<file path="src/rtl/rom_sweep_reader.sv">
// Parallel ROM reader: manual step or automatic window sweep, valid/ready word output.
// Optional ROM_CHECKSUM_EN adds a 16-bit running sum of words accepted during an auto sweep.
module rom_sweep_reader #(
    parameter int unsigned DATA_WIDTH    = 8,
    parameter int unsigned ADDRESS_WIDTH = 11,
    parameter int unsigned ACCESS_CYCLES = 4,
    parameter int unsigned START_ADDRESS = 0,
    parameter int unsigned END_ADDRESS   = 2**ADDRESS_WIDTH - 1
) (
    input  logic                     clk,
    input  logic                     reset_n,
    input  logic                     start,
    input  logic                     auto_mode,
    input  logic                     increment_address,
    input  logic                     decrement_address,
    input  logic                     abort,
    input  logic [DATA_WIDTH-1:0]    rom_data_in,
    output logic [ADDRESS_WIDTH-1:0] rom_address,
    output logic                     rom_cs_n,
    output logic [DATA_WIDTH-1:0]    data_out,
    output logic                     data_valid,
    input  logic                     data_ready,
`ifdef ROM_CHECKSUM_EN
    output logic [15:0]              checksum,
`endif
    output logic                     busy,
    output logic                     done,
    output logic [3:0]               operation
);

    localparam int unsigned CNT_W = 8;
    localparam int unsigned ST_W  = 3;

    localparam logic [ST_W-1:0] S_IDLE   = 3'd0;
    localparam logic [ST_W-1:0] S_SETUP  = 3'd1;
    localparam logic [ST_W-1:0] S_WAIT   = 3'd2;
    localparam logic [ST_W-1:0] S_SAMPLE = 3'd3;
    localparam logic [ST_W-1:0] S_HOLD   = 3'd4;
    localparam logic [ST_W-1:0] S_NEXT   = 3'd5;

    localparam logic [ADDRESS_WIDTH-1:0] START_A = ADDRESS_WIDTH'(START_ADDRESS);
    localparam logic [ADDRESS_WIDTH-1:0] END_A   = ADDRESS_WIDTH'(END_ADDRESS);
    localparam logic [CNT_W-1:0]         ACC_C   = CNT_W'(ACCESS_CYCLES);

    logic [ST_W-1:0]          state_q, state_d;
    logic [ADDRESS_WIDTH-1:0] addr_q, addr_d;
    logic                     cs_n_q, cs_n_d;
    logic [DATA_WIDTH-1:0]    data_q, data_d;
    logic                     valid_q, valid_d;
    logic                     busy_q, busy_d;
    logic                     done_q, done_d;
    logic                     auto_q, auto_d;
    logic [CNT_W-1:0]         cnt_q, cnt_d;
`ifdef ROM_CHECKSUM_EN
    logic [15:0]              sum_q, sum_d;
`endif

    // Next-state and registered-output logic; abort overrides every state.
    always_comb begin
        state_d = state_q;
        addr_d  = addr_q;
        data_d  = data_q;
        valid_d = valid_q;
        done_d  = 1'b0;
        auto_d  = auto_q;
        cnt_d   = cnt_q;
`ifdef ROM_CHECKSUM_EN
        sum_d   = sum_q;
`endif
        if (abort) begin
            state_d = S_IDLE;
            valid_d = 1'b0;
        end else begin
            case (state_q)
                S_IDLE: begin
                    if (start) begin
                        auto_d  = auto_mode;
                        state_d = S_SETUP;
                        if (auto_mode) begin
                            addr_d = START_A;
`ifdef ROM_CHECKSUM_EN
                            sum_d  = 16'd0;
`endif
                        end
                    end else if (!auto_mode && (increment_address != decrement_address)) begin
                        auto_d  = 1'b0;
                        state_d = S_SETUP;
                        if (increment_address) begin
                            addr_d = (addr_q == END_A) ? START_A : addr_q + ADDRESS_WIDTH'(1);
                        end else begin
                            addr_d = (addr_q == START_A) ? END_A : addr_q - ADDRESS_WIDTH'(1);
                        end
                    end
                end
                S_SETUP: begin
                    cnt_d   = ACC_C;
                    state_d = S_WAIT;
                end
                S_WAIT: begin
                    cnt_d = cnt_q - CNT_W'(1);
                    if (cnt_q == CNT_W'(1)) begin
                        state_d = S_SAMPLE;
                    end
                end
                S_SAMPLE: begin
                    data_d  = rom_data_in;
                    valid_d = 1'b1;
                    state_d = S_HOLD;
                end
                S_HOLD: begin
                    if (data_ready) begin
                        valid_d = 1'b0;
                        state_d = S_NEXT;
`ifdef ROM_CHECKSUM_EN
                        if (auto_q) begin
                            sum_d = sum_q + 16'(data_q);
                        end
`endif
                    end
                end
                S_NEXT: begin
                    if (!auto_q) begin
                        state_d = S_IDLE;
                    end else if (addr_q == END_A) begin
                        addr_d  = START_A;
                        done_d  = 1'b1;
                        state_d = S_IDLE;
                    end else begin
                        addr_d  = addr_q + ADDRESS_WIDTH'(1);
                        state_d = S_SETUP;
                    end
                end
                default: begin
                    state_d = S_IDLE;
                    valid_d = 1'b0;
                end
            endcase
        end
        // Chip select is active while the address is presented and the ROM is being sampled.
        cs_n_d = !((state_d == S_SETUP) || (state_d == S_WAIT) || (state_d == S_SAMPLE));
        busy_d = (state_d != S_IDLE);
    end

    always_ff @(posedge clk or negedge reset_n) begin
        if (!reset_n) begin
            state_q <= S_IDLE;
            addr_q  <= START_A;
            cs_n_q  <= 1'b1;
            data_q  <= '0;
            valid_q <= 1'b0;
            busy_q  <= 1'b0;
            done_q  <= 1'b0;
            auto_q  <= 1'b0;
            cnt_q   <= '0;
`ifdef ROM_CHECKSUM_EN
            sum_q   <= 16'd0;
`endif
        end else begin
            state_q <= state_d;
            addr_q  <= addr_d;
            cs_n_q  <= cs_n_d;
            data_q  <= data_d;
            valid_q <= valid_d;
            busy_q  <= busy_d;
            done_q  <= done_d;
            auto_q  <= auto_d;
            cnt_q   <= cnt_d;
`ifdef ROM_CHECKSUM_EN
            sum_q   <= sum_d;
`endif
        end
    end

    assign rom_address = addr_q;
    assign rom_cs_n    = cs_n_q;
    assign data_out    = data_q;
    assign data_valid  = valid_q;
    assign busy        = busy_q;
    assign done        = done_q;
    assign operation   = {1'b0, state_q};
`ifdef ROM_CHECKSUM_EN
    assign checksum    = sum_q;
`endif

endmodule

</file>
<file path="config.mk">
export PLATFORM = ihp-sg13g2
export DESIGN_NAME = rom_sweep_reader
export DESIGN_NICKNAME = d
export VERILOG_FILES = /design/src/rtl/rom_sweep_reader.sv
export SDC_FILE = /design/constraint.sdc
export NUM_CORES = 1
export LEC_CHECK = 0
export BUFFER_PORTS_ARGS = -buffer_cell sg13g2_buf_2
export CORE_UTILIZATION = 49
export DETAILED_ROUTE_END_ITERATION = 8
export PLACE_DENSITY = 0.8
export SLEW_MARGIN = 10
export SYNTH_ARGS = -nofsm -noshare
export SYNTH_HDL_FRONTEND = slang
export SYNTH_SLANG_ARGS = --single-unit
</file>
<file path="constraint.sdc">
create_clock -name clk -period 1.2 [get_ports clk]
set_input_delay 0.18 -clock clk [delete_from_list [all_inputs] [get_ports clk]]
set_output_delay 0.18 -clock clk [all_outputs]
set_load 0.02 [all_outputs]
</file>
==> Word level (Yosys, flattened, before mapping) <==
Index checks and enable logic that the tools add are counted.
{ "word_totals": {"reg_bits": 35, "out_inout_bits": 27, "in_bits": 16} }
{ "op_classes": {"eq_ne": 16, "addsub": 3, "bitwise": 1, "n_mux": 26, "n_reduce_logical": 17} }
{ "op_table": {"columns": ["op", "count"], "rows": [
  ["11-bit 2-to-1 mux", 7],
  ["11-bit case mux with 2 select lines", 1],
  ["3-bit case mux with 6 select lines", 1],
  ["8-bit case mux with 2 select lines", 1],
  ["3-bit 2-to-1 mux", 5],
  ["3-bit by 2-bit == test with 1-bit output (second input constant)", 4],
  ["11-bit by 1-bit adder with 11-bit output (second input constant)", 1],
  ["11-bit == test (second input constant)", 1],
  ["11-bit zero test", 1],
  ["11-bit by 1-bit subtractor with 11-bit output (second input constant)", 1],
  ["1-bit 2-to-1 mux", 10],
  ["3-bit != test (second input constant)", 3],
  ["8-bit by 1-bit == test with 1-bit output (second input constant)", 1],
  ["8-bit by 1-bit subtractor with 8-bit output (second input constant)", 1],
  ["3-bit by 1-bit == test with 1-bit output (second input constant)", 2],
  ["3-bit == test (second input constant)", 2],
  ["2-bit AND reduction", 3],
  ["2-bit nonzero test", 3],
  ["5-bit AND reduction", 1],
  ["4-bit OR reduction", 1],
  ["3-bit zero test", 1],
  ["1-bit case mux with 3 select lines", 1],
  ["3-bit AND reduction", 1],
  ["3-bit nonzero test", 1],
  ["other kinds (7)", 9]
]} }

==> Logic depth before layout (Yosys ltp) <==
Gate-level depths: netlist (run 1).
{ "depth": {"word_depth": 10, "mapped_depth": 8} }

==> Worst setup path after synthesis (run 1) <==
No wires, ideal clock.
{ "synth_path": {"kind": "register -> register", "start": "reg state_q[1]", "end": "reg addr_q[5] (netlist: rom_address[5])", "setup_slack_ns": -0.008, "setup_ns": 0.119, "path_buffers": 1, "t_required_ns": 1.081, "t_arrival_ns": 1.089, "path_stages_with_launch": 8, "cell_sequence": "dfrbpq_1 > buf_8 > or2_1 > nand3b_1 > o21ai_1 > nand2b_2 > nor3_1 > a21o_1"} }
{ "synth_via": {"elab_chain_cells": 3, "word_cells_on_any_way": 8} }
{ "synth_rtl": {"columns": ["item", "line_no", "rtl"], "rows": [
  ["start, declared", "45", "logic [ST_W-1:0] state_q, state_d;"],
  ["start signal, assigned", "159", "state_q <= state_d;"],
  ["3-bit == test or 3-bit zero test (tied branches)", "74", "case (state_q)"],
  ["2-bit != test (no line), or another cell as far along", null, null],
  ["5-bit AND reduction (no line)", null, null],
  ["end signal, assigned", "160", "addr_q <= addr_d;"],
  ["end, declared", "46", "logic [ADDRESS_WIDTH-1:0] addr_q, addr_d;"]
]} }
Several ways; a longest one is shown, not always the timed one.
A chain may end at the register's enable or synchronous reset.

==> Worst setup path after layout (run 1) <==
{ "layout_path": {"start": "reg addr_q[7] (netlist: rom_address[7])", "end": "reg busy_q (netlist: busy)"} }
{ "layout_via": {"elab_chain_cells": 6} }
{ "layout_rtl": {"columns": ["item", "line_no", "rtl"], "rows": [
  ["11-bit == test", "124", "end else if (addr_q == END_A) begin"],
  ["1-bit 2-to-1 mux", "124", null],
  ["1-bit 2-to-1 mux", "122", "if (!auto_q) begin"],
  ["3-bit case mux with 6 select lines", "74", null],
  ["3-bit 2-to-1 mux", "70", "if (abort) begin"],
  ["net state_d[0]", "45", null],
  ["3-bit nonzero test", "141", "busy_d = (state_d != S_IDLE);"],
  ["net busy_d", "50", "logic busy_q, busy_d;"],
  ["end signal, assigned", "164", "busy_q <= busy_d;"],
  ["end, declared", "50", null]
]} }
The timed path passes the listed nets, and every way through them passes these cells.

==> results.yml, run 1 <==
clock_tree:
  cts_tree: "built"
  clk_pin_slew_worst_paths_ps: 40
  cts_buffers: 9
  cts-root-buf: "buf_4"
  ctsHoldBuffers: 0
  cts.path.max_buffers: 2
  cts_sinks: 35
  clock_latency_ps: 220
  htreeDepth: 3
place:
  dp_slack_ps: 4.00
  place_congestion: 0.471
  placed_cells: 256
  place_hpwl_um: 4670
  place_area_mm2: 0.00387
  numPortBuffers: 41
synth:
  synth_cell_types: 31
  yosysWarnings: 1
  synth_area_leaders: "dfrbpq_1 (51%), nor2_1 (4.6%), mux2_1 (4.3%)"
  synth_top_area_cell: "dfrbpq_1"
  syn-num-nets: 205
  synth_most_common_cell: "dfrbpq_1"
  synthFlopType: "dfrbpq_1"
  syn_area_per_cell_um2: 17.7
  yosys-top-cells-count: "dfrbpq_1 (35), nor2_1 (21), a21oi_1 (12), nor3_1 (12)"
  synth_seq_cells: 35
  netlist_area_mm2: 0.00334
  yosysTopAreaCellShare_pct: 51.4
  ys_seq_area_share_pct: 51.4
  netlist_instances: 189
layout:
  n_antenna_cell: 0
  finalInstanceArea_mm2: 0.00411
  fin_nets: 290
  drive_above_1_share_pct: 24.5
  layout.cells.non_filler: 277
  area_growth_syn_to_layout_pct: 23.0
  fin_util_pct: 63.0
floorplanning:
  die_w_um: 118
  io_pins: 43
  die_h_um: 118
  rows: 21
  taps: 0
  dieArea_mm2: 0.0138
  start_util_pct: 51.2
  coreArea_mm2: 0.00652
critical_path:
  rr_worst_depth: 6
  ff2ff_setup_slack_ps: 50
  cpMostUsedCell: "and3_1"
  cp-end-kind: "flip-flop"
  arrival_ps: 1260
  r2r_start: "rom_address[7]"
  path_class: "flip-flop to flip-flop"
  cp_max_fo: 4
  critPathMaxStageDelay_ps: 210
  r2r-end: "busy"
  crit_path_top_delay_cell: "dfrbpq_2"
  crit_path_cell_trace: "and3_2 > and3_1 > and3_1 > o21ai_1 > or2_1 > or3_1"
  required_ps: 1300
  startpoint_type: "flip-flop"
pwr:
  p_comb_share_pct: 28.5
  p_leak_nw: 171
  clockPowerShare_pct: 13.4
  ir_drop_uv: 5840
  power_switching_share_pct: 27.1
  p_int_mw: 3.02
  powerDensity_mw_per_mm2: 1010
  p_switching_mw: 1.12
  seqPwrFrac_pct: 58.1
  finalPower_mw: 4.14
global_routing:
  gr-total-overflow: 0
  antenna_found_initial: 0
  grt_pass1_wl_um: 9870
  grt_pass1_vias: 1591
  grtUsageTotal_pct: 6.46
  grt_max_degree: 9
timing:
  period_minus_slack_ps: 1150
  setup_violations: 0
  fmax_ghz: 0.866
  rsz0062_at_grt: "true"
  fin_skew_ps: 4.91
  tightest_slew_ps: 275
  fin_ws_ps: 45.1
  final.setup.tns_ps: 0
  drv_fanout: 0
  hold_violations: 0
  relSlewSlack_pct: 89.0
  layout_worst_path_cycle_share_pct: 96.2
  whs_ps: 149
  slew_violations: 0
detailed_routing:
  drtIter0Drc: 84
  num_vias: 1596
  drc: 0
  routed_via_density: 5.76
  drt_first_pass_iters: 4
  antenna_left: 0
  routedWlPerCell_um: 22.0
  wirelength_um: 6090
worst_hold_path:
  holdPathStages: 2
  min_path_type: "input pin to flip-flop"
  whs_endpoint: "data_out[4]"
  min-delay-start: "rom_data_in[4]"
status:
  status: "finished clean"
run:
  drv_cap: 0
[placed cells by master (no fill, tap or decap), drive strengths merged, types with 3 or more instances in the layout]
cell type / count
buf: 88
dfrbpq: 35
nor2: 21
a21oi: 13
nor3: 12
inv: 10
nand2: 9
xnor2: 9
o21ai: 9
a21o: 8
mux2: 8
nand2b: 7
or2: 6
or3: 5
nor4: 5
nor2b: 5
nand4: 4
xor2: 4
nand3b: 4
and3: 4
nand3: 3
a22oi: 3
and2: 3
[flip-flops by register name, indices dropped and copies added, names as in the netlist]
register,count
rom_cs_n,1
state_q,3
auto_q,1
busy,1
done,1
data_out,8
cnt_q,8
data_valid,1
rom_address,11
[worst max-delay path, delay by kind of cell (launching register included)]
kind | cells | cell delay (ps)
compound gates | 1 | 100
simple gates | 5 | 720
flops | 1 | 210
[logic make-up after synthesis]
group | after synthesis | synth area share [%]
and+or+nand+nor | 89 | 25.3
xor gates and xnor gates | 13 | 5.65
buffers and inverters | 10 | 2.99
muxes | 8 | 4.35
DFF | 35 | 51.4
AOI/OAI and AO/OA | 33 | 10.2
other | 1 | 0.217
[power by group through the flow]
stage | clock network [mW] | registers (mW) | logic, mW
global route | 0.622 | 2.45 | 1.30
finish | 0.557 | 2.40 | 1.18
detailed placement | 0 | 2.42 | 1.17
global placement | 0 | 2.41 | 1.15
CTS | 0.569 | 2.40 | 1.18
floorplan | 0 | 2.57 | 0.565
[how the worst max path moves through the flow]
stage / slack, ps / to / startpoint / cells past startpoint
detailed placement: 4 / busy / rom_address[1] / 6
global route: -40 / busy / state_q[2] / 6
floorplan: 20 / rom_address[5] / state_q[1] / 7
global placement: 30 / busy / rom_address[1] / 6
finish: 50 / busy / rom_address[7] / 6
CTS: 2 / busy / state_q[2] / 6
[repair_timing]
item,CTS,global route
gates resized for setup,2,7
setup buffers,0,7
pin swaps,0,9
setup endpoints to repair,2,13
[layout make-up]
cell class | count | area (um2)
Tie cell | 1 | 7.26
Clock buffer | 9 | 131
Multi-Input combinational cell | 143 | 1530
Sequential cell | 35 | 1720
Timing Repair Buffer | 79 | 662
Clock inverter | 5 | 27.2
Inverter | 5 | 27.2
Fill cell | 349 | 2410
[metal layers]
| metal | vias to the layer above | routed length (um) | GRT usage, % |
|---|---|---|---|
| Metal5 | - | 0 | 0 |
| Metal4 | 0 | 129 | 0 |
| Metal3 | 39 | 2580 | 9.78 |
| Metal2 | 693 | 3380 | 17.0 |
| Metal1 | 864 | - | - |
(Power assumes the default switching activity.)
==> run 2, diff against run 1 <==
- BUFFER_PORTS_ARGS: -buffer_cell sg13g2_buf_2 -> default
- CORE_UTILIZATION: 49 -> 55
- DONT_BUFFER_PORTS: default -> 1
- PLACE_DENSITY: 0.8 -> 0.79
==> run 2 against run 1 <==
Design area down 4.7%. Combinational power is 15% lower. Sequential power rose by 4%. Clock skew increased by 1.4 ps. Final cell count shrank 11%. Sequential share of layout area up 2.0 points. Fmax fell by 2.5%. Worst setup slack lost 30 ps. Flip-flop and latch count unchanged. Largest power group unchanged.
==> results.yml, run 2 (synthesis gave the netlist of run 1 again) <==
place:
  numPortBuffers: 0
  place_congestion: 0.471
  place_hpwl_um: 4550
global_routing:
  gr-total-overflow: 0
  grt_pass1_vias: 1544
  grtUsageTotal_pct: 7.01
  grt_max_degree: 36
  antenna_found_initial: 0
  grt_pass1_wl_um: 9660
critical_path:
  crit_path_top_delay_cell: "dfrbpq_2"
  critical-path-top-delay-family: "simple AND/OR/NAND/NOR gates"
  critPathMaxStageDelay_ps: 220
  rr_worst_depth: 8
  startpoint_type: "flip-flop"
  crit_path_cell_trace: "buf_8 > nand3_1 > a21oi_1 > o21ai_1 > buf_1 > nand2b_2 > or2_1 > o21ai_1"
  arrival_ps: 1280
  required_ps: 1300
  path_class: "flip-flop to flip-flop"
  cp_num_buf_inv: 2
  r2r_start: "state_q[0]"
  r2r-end: "rom_address[1]"
  cp_max_fo: 5
  ff2ff_setup_slack_ps: 20
  cpMostUsedCell: "o21ai_1"
  cp-end-kind: "flip-flop"
floorplanning:
  rows: 20
  io_pins: 43
  die_w_um: 113
  die_h_um: 113
  dieArea_mm2: 0.0127
  coreArea_mm2: 0.00584
  start_util_pct: 57.1
  taps: 0
timing:
  layout_worst_path_cycle_share_pct: 98.7
  relSlewSlack_pct: 86.0
  hold_violations: 0
  drv_fanout: 0
  tightest_slew_ps: 351
  fmax_ghz: 0.844
  slew_violations: 0
  fin_skew_ps: 6.30
  period_minus_slack_ps: 1180
  rsz0062_at_grt: "true"
  setup_violations: 0
  final.setup.tns_ps: 0
layout:
  n_antenna_cell: 0
  drive_above_1_share_pct: 15.4
  fin_util_pct: 67.0
  multi_input_comb_area_mm2: 0.00160
  largest_reg_flops: 11
  nFillCells: 291
  area_growth_syn_to_layout_pct: 17.3
  final_common_cell: "buf_1"
  final_cell_mix: "buf_1 (42), dfrbpq_1 (32), nor2_1 (19)"
  fin_nets: 258
  regArea_mm2: 0.00172
detailed_routing:
  drt_first_pass_iters: 4
  metal2Wirelength_um: 3320
  wl_metal4_um: 351
  num_vias: 1568
  antenna_left: 0
  wirelength_um: 6500
  top_layer: "Metal4"
  drtIter0Drc: 120
  routedWlPerCell_um: 26.3
  routed_via_density: 6.35
  drc: 0
  dr_wl_metal3_um: 2830
clock_tree:
  cts.path.max_buffers: 2
  htreeDepth: 3
  cts_tree: "built"
  cts-root-buf: "buf_4"
  clock_latency_ps: 220
  cts_sinks: 35
  cts_buffers: 9
  clk_pin_slew_worst_paths_ps: 40
pwr:
  power_switching_share_pct: 28.1
  finalPower_mw: 4.09
  p_int_mw: 2.94
  powerDensity_mw_per_mm2: 1040
  p_switching_mw: 1.15
  p_leak_nw: 142
  p_comb_share_pct: 24.4
  clockPowerShare_pct: 14.4
  seqPwrFrac_pct: 61.1
  ir_drop_uv: 6770
worst_hold_path:
  whs_endpoint: "data_valid"
  holdPathStages: 1
  min-delay-start: "abort"
  min_path_type: "input pin to flip-flop"
status:
  status: "finished clean"
run:
  drv_cap: 0
==> run 2: cell count changes in the layout (fill, tap and decap cells not counted), moves of 3 or more <==
cell,before,now
buf_2,45,4
buf_1,33,42
nor3_1,12,7
nor3_2,0,5
a21oi_1,12,9
a21oi_2,1,4
==> run 2: worst register-to-register path, stage delays in order (launching register included) <==
cell and delay (ps):
dfrbpq_2 220, buf_8 90, nand3_1 90, a21oi_1 100, o21ai_1 100, buf_1 100, nand2b_2 160, or2_1 130
o21ai_1 70
==> run 2: power groups by stage <==
stage	clock network [mW]	registers, mW	logic [mW]
2_1_floorplan	0	2.57	0.565
3_3_place_gp	0	2.49	0.882
3_5_place_dp	0	2.51	0.914
4_1_cts	0.602	2.49	0.932
5_1_grt	0.655	2.54	1.09
6_report	0.590	2.50	0.998
==> run 2: repair_timing <==
item	in CTS	in global routing
hold endpoints to repair	0	1
hold buffers	0	1
pin swaps	2	14
setup buffers	7	9
endpoints found under the setup margin	7	18
gates resized for setup	3	20
==> run 2: how the worst max path moves through the flow <==
stage / from / endpoint / slack, ps / cells past startpoint
after CTS: state_q[2] / busy / 5 / 6
after global placement: state_q[0] / rom_address[9] / 10 / 8
after detailed placement: state_q[0] / rom_address[9] / -40 / 8
final: state_q[0] / rom_address[1] / 20 / 8
after global routing: state_q[0] / rom_address[1] / -40 / 8
after floorplan: state_q[1] / rom_address[5] / 20 / 7
==> run 2: area by class of cell <==
| type | instances | area share (%) |
|---|---|---|
| clock buffer | 11 | 3.71 |
| sequential | 35 | 43.9 |
| clock inverter | 5 | 0.695 |
| multi-input combinational | 143 | 40.8 |
| tie | 1 | 0.185 |
| inverter | 5 | 0.695 |
| timing repair buffer | 47 | 9.96 |
==> run 2: metal layers <==
metal	up-vias	GRT usage, %
Metal5	-	0
Metal4	0	0.114
Metal3	74	11.0
Metal2	691	17.7
Metal1	803	-
==> run 2: stage by stage <==
stage | cell area, um2 | setup slack (ps) | hold WS, ps | std cells
finish | 3920 | 15.0 | 16.2 | 247
global route | 3920 | -42.3 | -4.23 | 247
CTS | 3730 | 5.07 | 10.6 | 238
detailed placement | 3490 | -41.2 | 247 | 215
global placement | 3490 | 12.0 | 251 | 215
floorplan | 3340 | 19.0 | 277 | 189
==> run 3, diff against run 2 <==
- CORE_UTILIZATION: 55 -> 60
- CTS_BUF_LIST: default -> sg13g2_buf_4 sg13g2_buf_8
- PLACE_DENSITY: 0.79 -> 0.82
- REMOVE_ABC_BUFFERS: default -> 1
- clock period: 1.2 -> 1.23 ns (I/O delays scaled with it)
==> run 3 against run 2 <==
Worst hold slack improved by 29 ps. Combinational power decreased by 11%. Clock-buffer cell count fell by 2. Fmax up 2.3%. Register-to-register slack better by 60 ps. Sequential share of layout area grew 2.5 points. Flip-flop and latch count unchanged. Critical endpoint is now rom_address[10]. Largest cell class unchanged.
==> results.yml, run 3 (synthesis gave the netlist of run 1 again) <==
detailed_routing:
  drt_first_pass_iters: 4
  antenna_left: 0
  num_vias: 1504
  drc: 0
  drtIter0Drc: 129
  routed_via_density: 6.57
  routedWlPerCell_um: 26.1
  wirelength_um: 5970
critical_path:
  critical-path-top-delay-family: "simple AND/OR/NAND/NOR gates"
  required_ps: 1340
  cp-end-kind: "flip-flop"
  cp_max_fo: 7
  cpMostUsedCell: "a21o_1"
  crit_path_cell_trace: "nor3_1 > and3_1 > and2_1 > a22oi_1 > a21o_1 > a21o_1"
  arrival_ps: 1270
  path_class: "flip-flop to flip-flop"
  startpoint_type: "flip-flop"
  cp_num_buf_inv: 0
  critPathMaxStageDelay_ps: 240
  crit_path_top_delay_cell: "dfrbpq_1"
pwr:
  powerDensity_mw_per_mm2: 1050
  p_int_mw: 2.81
  p_leak_nw: 118
  power_switching_share_pct: 27.5
  clockPowerShare_pct: 13.9
  p_comb_share_pct: 22.8
  p_switching_mw: 1.07
  ir_drop_uv: 5070
  seqPwrFrac_pct: 63.2
layout:
  largest_reg_flops: 11
  area_growth_syn_to_layout_pct: 10.9
  final_cell_mix: "dfrbpq_1 (32), buf_1 (25), nor2_1 (20)"
  final_common_cell: "dfrbpq_1"
  finalInstanceArea_mm2: 0.00370
  fin_nets: 242
  n_antenna_cell: 0
  drive_above_1_share_pct: 11.4
status:
  status: "finished clean"
worst_hold_path:
  min_path_type: "input pin to async pin"
clock_tree:
  clk_pin_slew_worst_paths_ps: 40
  cts_tree: "built"
  cts_buffers: 9
  clock_latency_ps: 230
  cts_sinks: 35
  htreeDepth: 3
  cts.path.max_buffers: 2
  cts-root-buf: "buf_4"
place:
  place_area_mm2: 0.00348
  dp_slack_ps: 31.5
  place_congestion: 0.499
  place_hpwl_um: 4640
  numPortBuffers: 0
timing:
  drv_fanout: 0
  period_minus_slack_ps: 1160
  hold_violations: 0
  fin_ws_ps: 72.2
  setup_violations: 0
  layout_worst_path_cycle_share_pct: 94.1
  rsz0062_at_grt: "true"
  tightest_slew_ps: 249
  whs_ps: 45.3
  relSlewSlack_pct: 90.1
  slew_violations: 0
  fmax_ghz: 0.864
  fin_skew_ps: 4.63
floorplanning:
  io_pins: 43
  dieArea_mm2: 0.0120
  rows: 19
  taps: 0
  die_h_um: 110
  die_w_um: 110
  coreArea_mm2: 0.00531
  start_util_pct: 62.9
global_routing:
  gr-total-overflow: 0
  grt_pass1_wl_um: 9370
  grtUsageTotal_pct: 7.24
  grt_pass1_vias: 1456
  antenna_found_initial: 0
  grt_max_degree: 36
run:
  drv_cap: 0
[run 3: changes by cell type in the layout (fill, tap and decap cells not counted), sizes merged]
cell | before | now
buf | 57 | 39
[run 3: final cells by class]
| class | count | area [um2] |
|---|---|---|
| Tie cell | 1 | 7.26 |
| Timing Repair Buffer | 31 | 249 |
| Inverter | 5 | 27.2 |
| Multi-Input combinational cell | 143 | 1540 |
| Clock inverter | 5 | 27.2 |
| Clock buffer | 9 | 131 |
| Sequential cell | 35 | 1720 |
| Fill cell | 252 | 1610 |
[run 3: final timing paths]
| path | startpoint | cells after the start | to | slack (ps) |
|---|---|---|---|---|
| worst max-delay path | rom_address[3] | 6 | rom_address[10] | 70 |
| worst min-delay path | reset_n | 0 | cnt_q[5] | 50 |
| worst max register to register | rom_address[3] | 6 | rom_address[10] | 70 |
| worst min register to register | cnt_q[6] | 2 | cnt_q[6] | 330 |
| max in group asynchronous | reset_n | 0 | data_out[7] | 1140 |
| min in group clk | abort | 1 | state_q[2] | 50 |
[run 3: per-layer routing]
metal	wire length [um]	share of wire, %	global-route usage [%]	vias to the layer above
Metal3	2660	45	11.6	44
Metal4	252	4.2	0.361	0
Metal1	-	-	-	764
Metal5	0	0	0	-
Metal2	3060	51	17.9	696
[run 3: through the flow]
step           total power [mW]  setup TNS, ps  util (%)  instances
3_3_place_gp               3.28              0      65.5        213
6_report                   3.88              0      69.7        229
4_1_cts                    3.87              0      68.5        227
3_5_place_dp               3.33              0      65.5        213
5_1_grt                    4.07          -27.3      69.7        229
2_1_floorplan              3.03          -1150         -        184
[run 3: power groups by stage]
stage | Combinational, mW | Sequential [mW] | Clock [mW]
after detailed placement | 0.864 | 2.46 | 0
final | 0.884 | 2.45 | 0.541
after floorplan | 0.508 | 2.52 | 0
after global placement | 0.834 | 2.44 | 0
after CTS | 0.872 | 2.45 | 0.553
after global routing | 0.975 | 2.49 | 0.605
[run 3: timing repair]
action | CTS | global route
setup buffers | 0 | 1
hold buffers | 0 | 1
resized for setup | 0 | 10
endpoints found under the setup margin | 0 | 13
hold endpoints to repair | 0 | 1
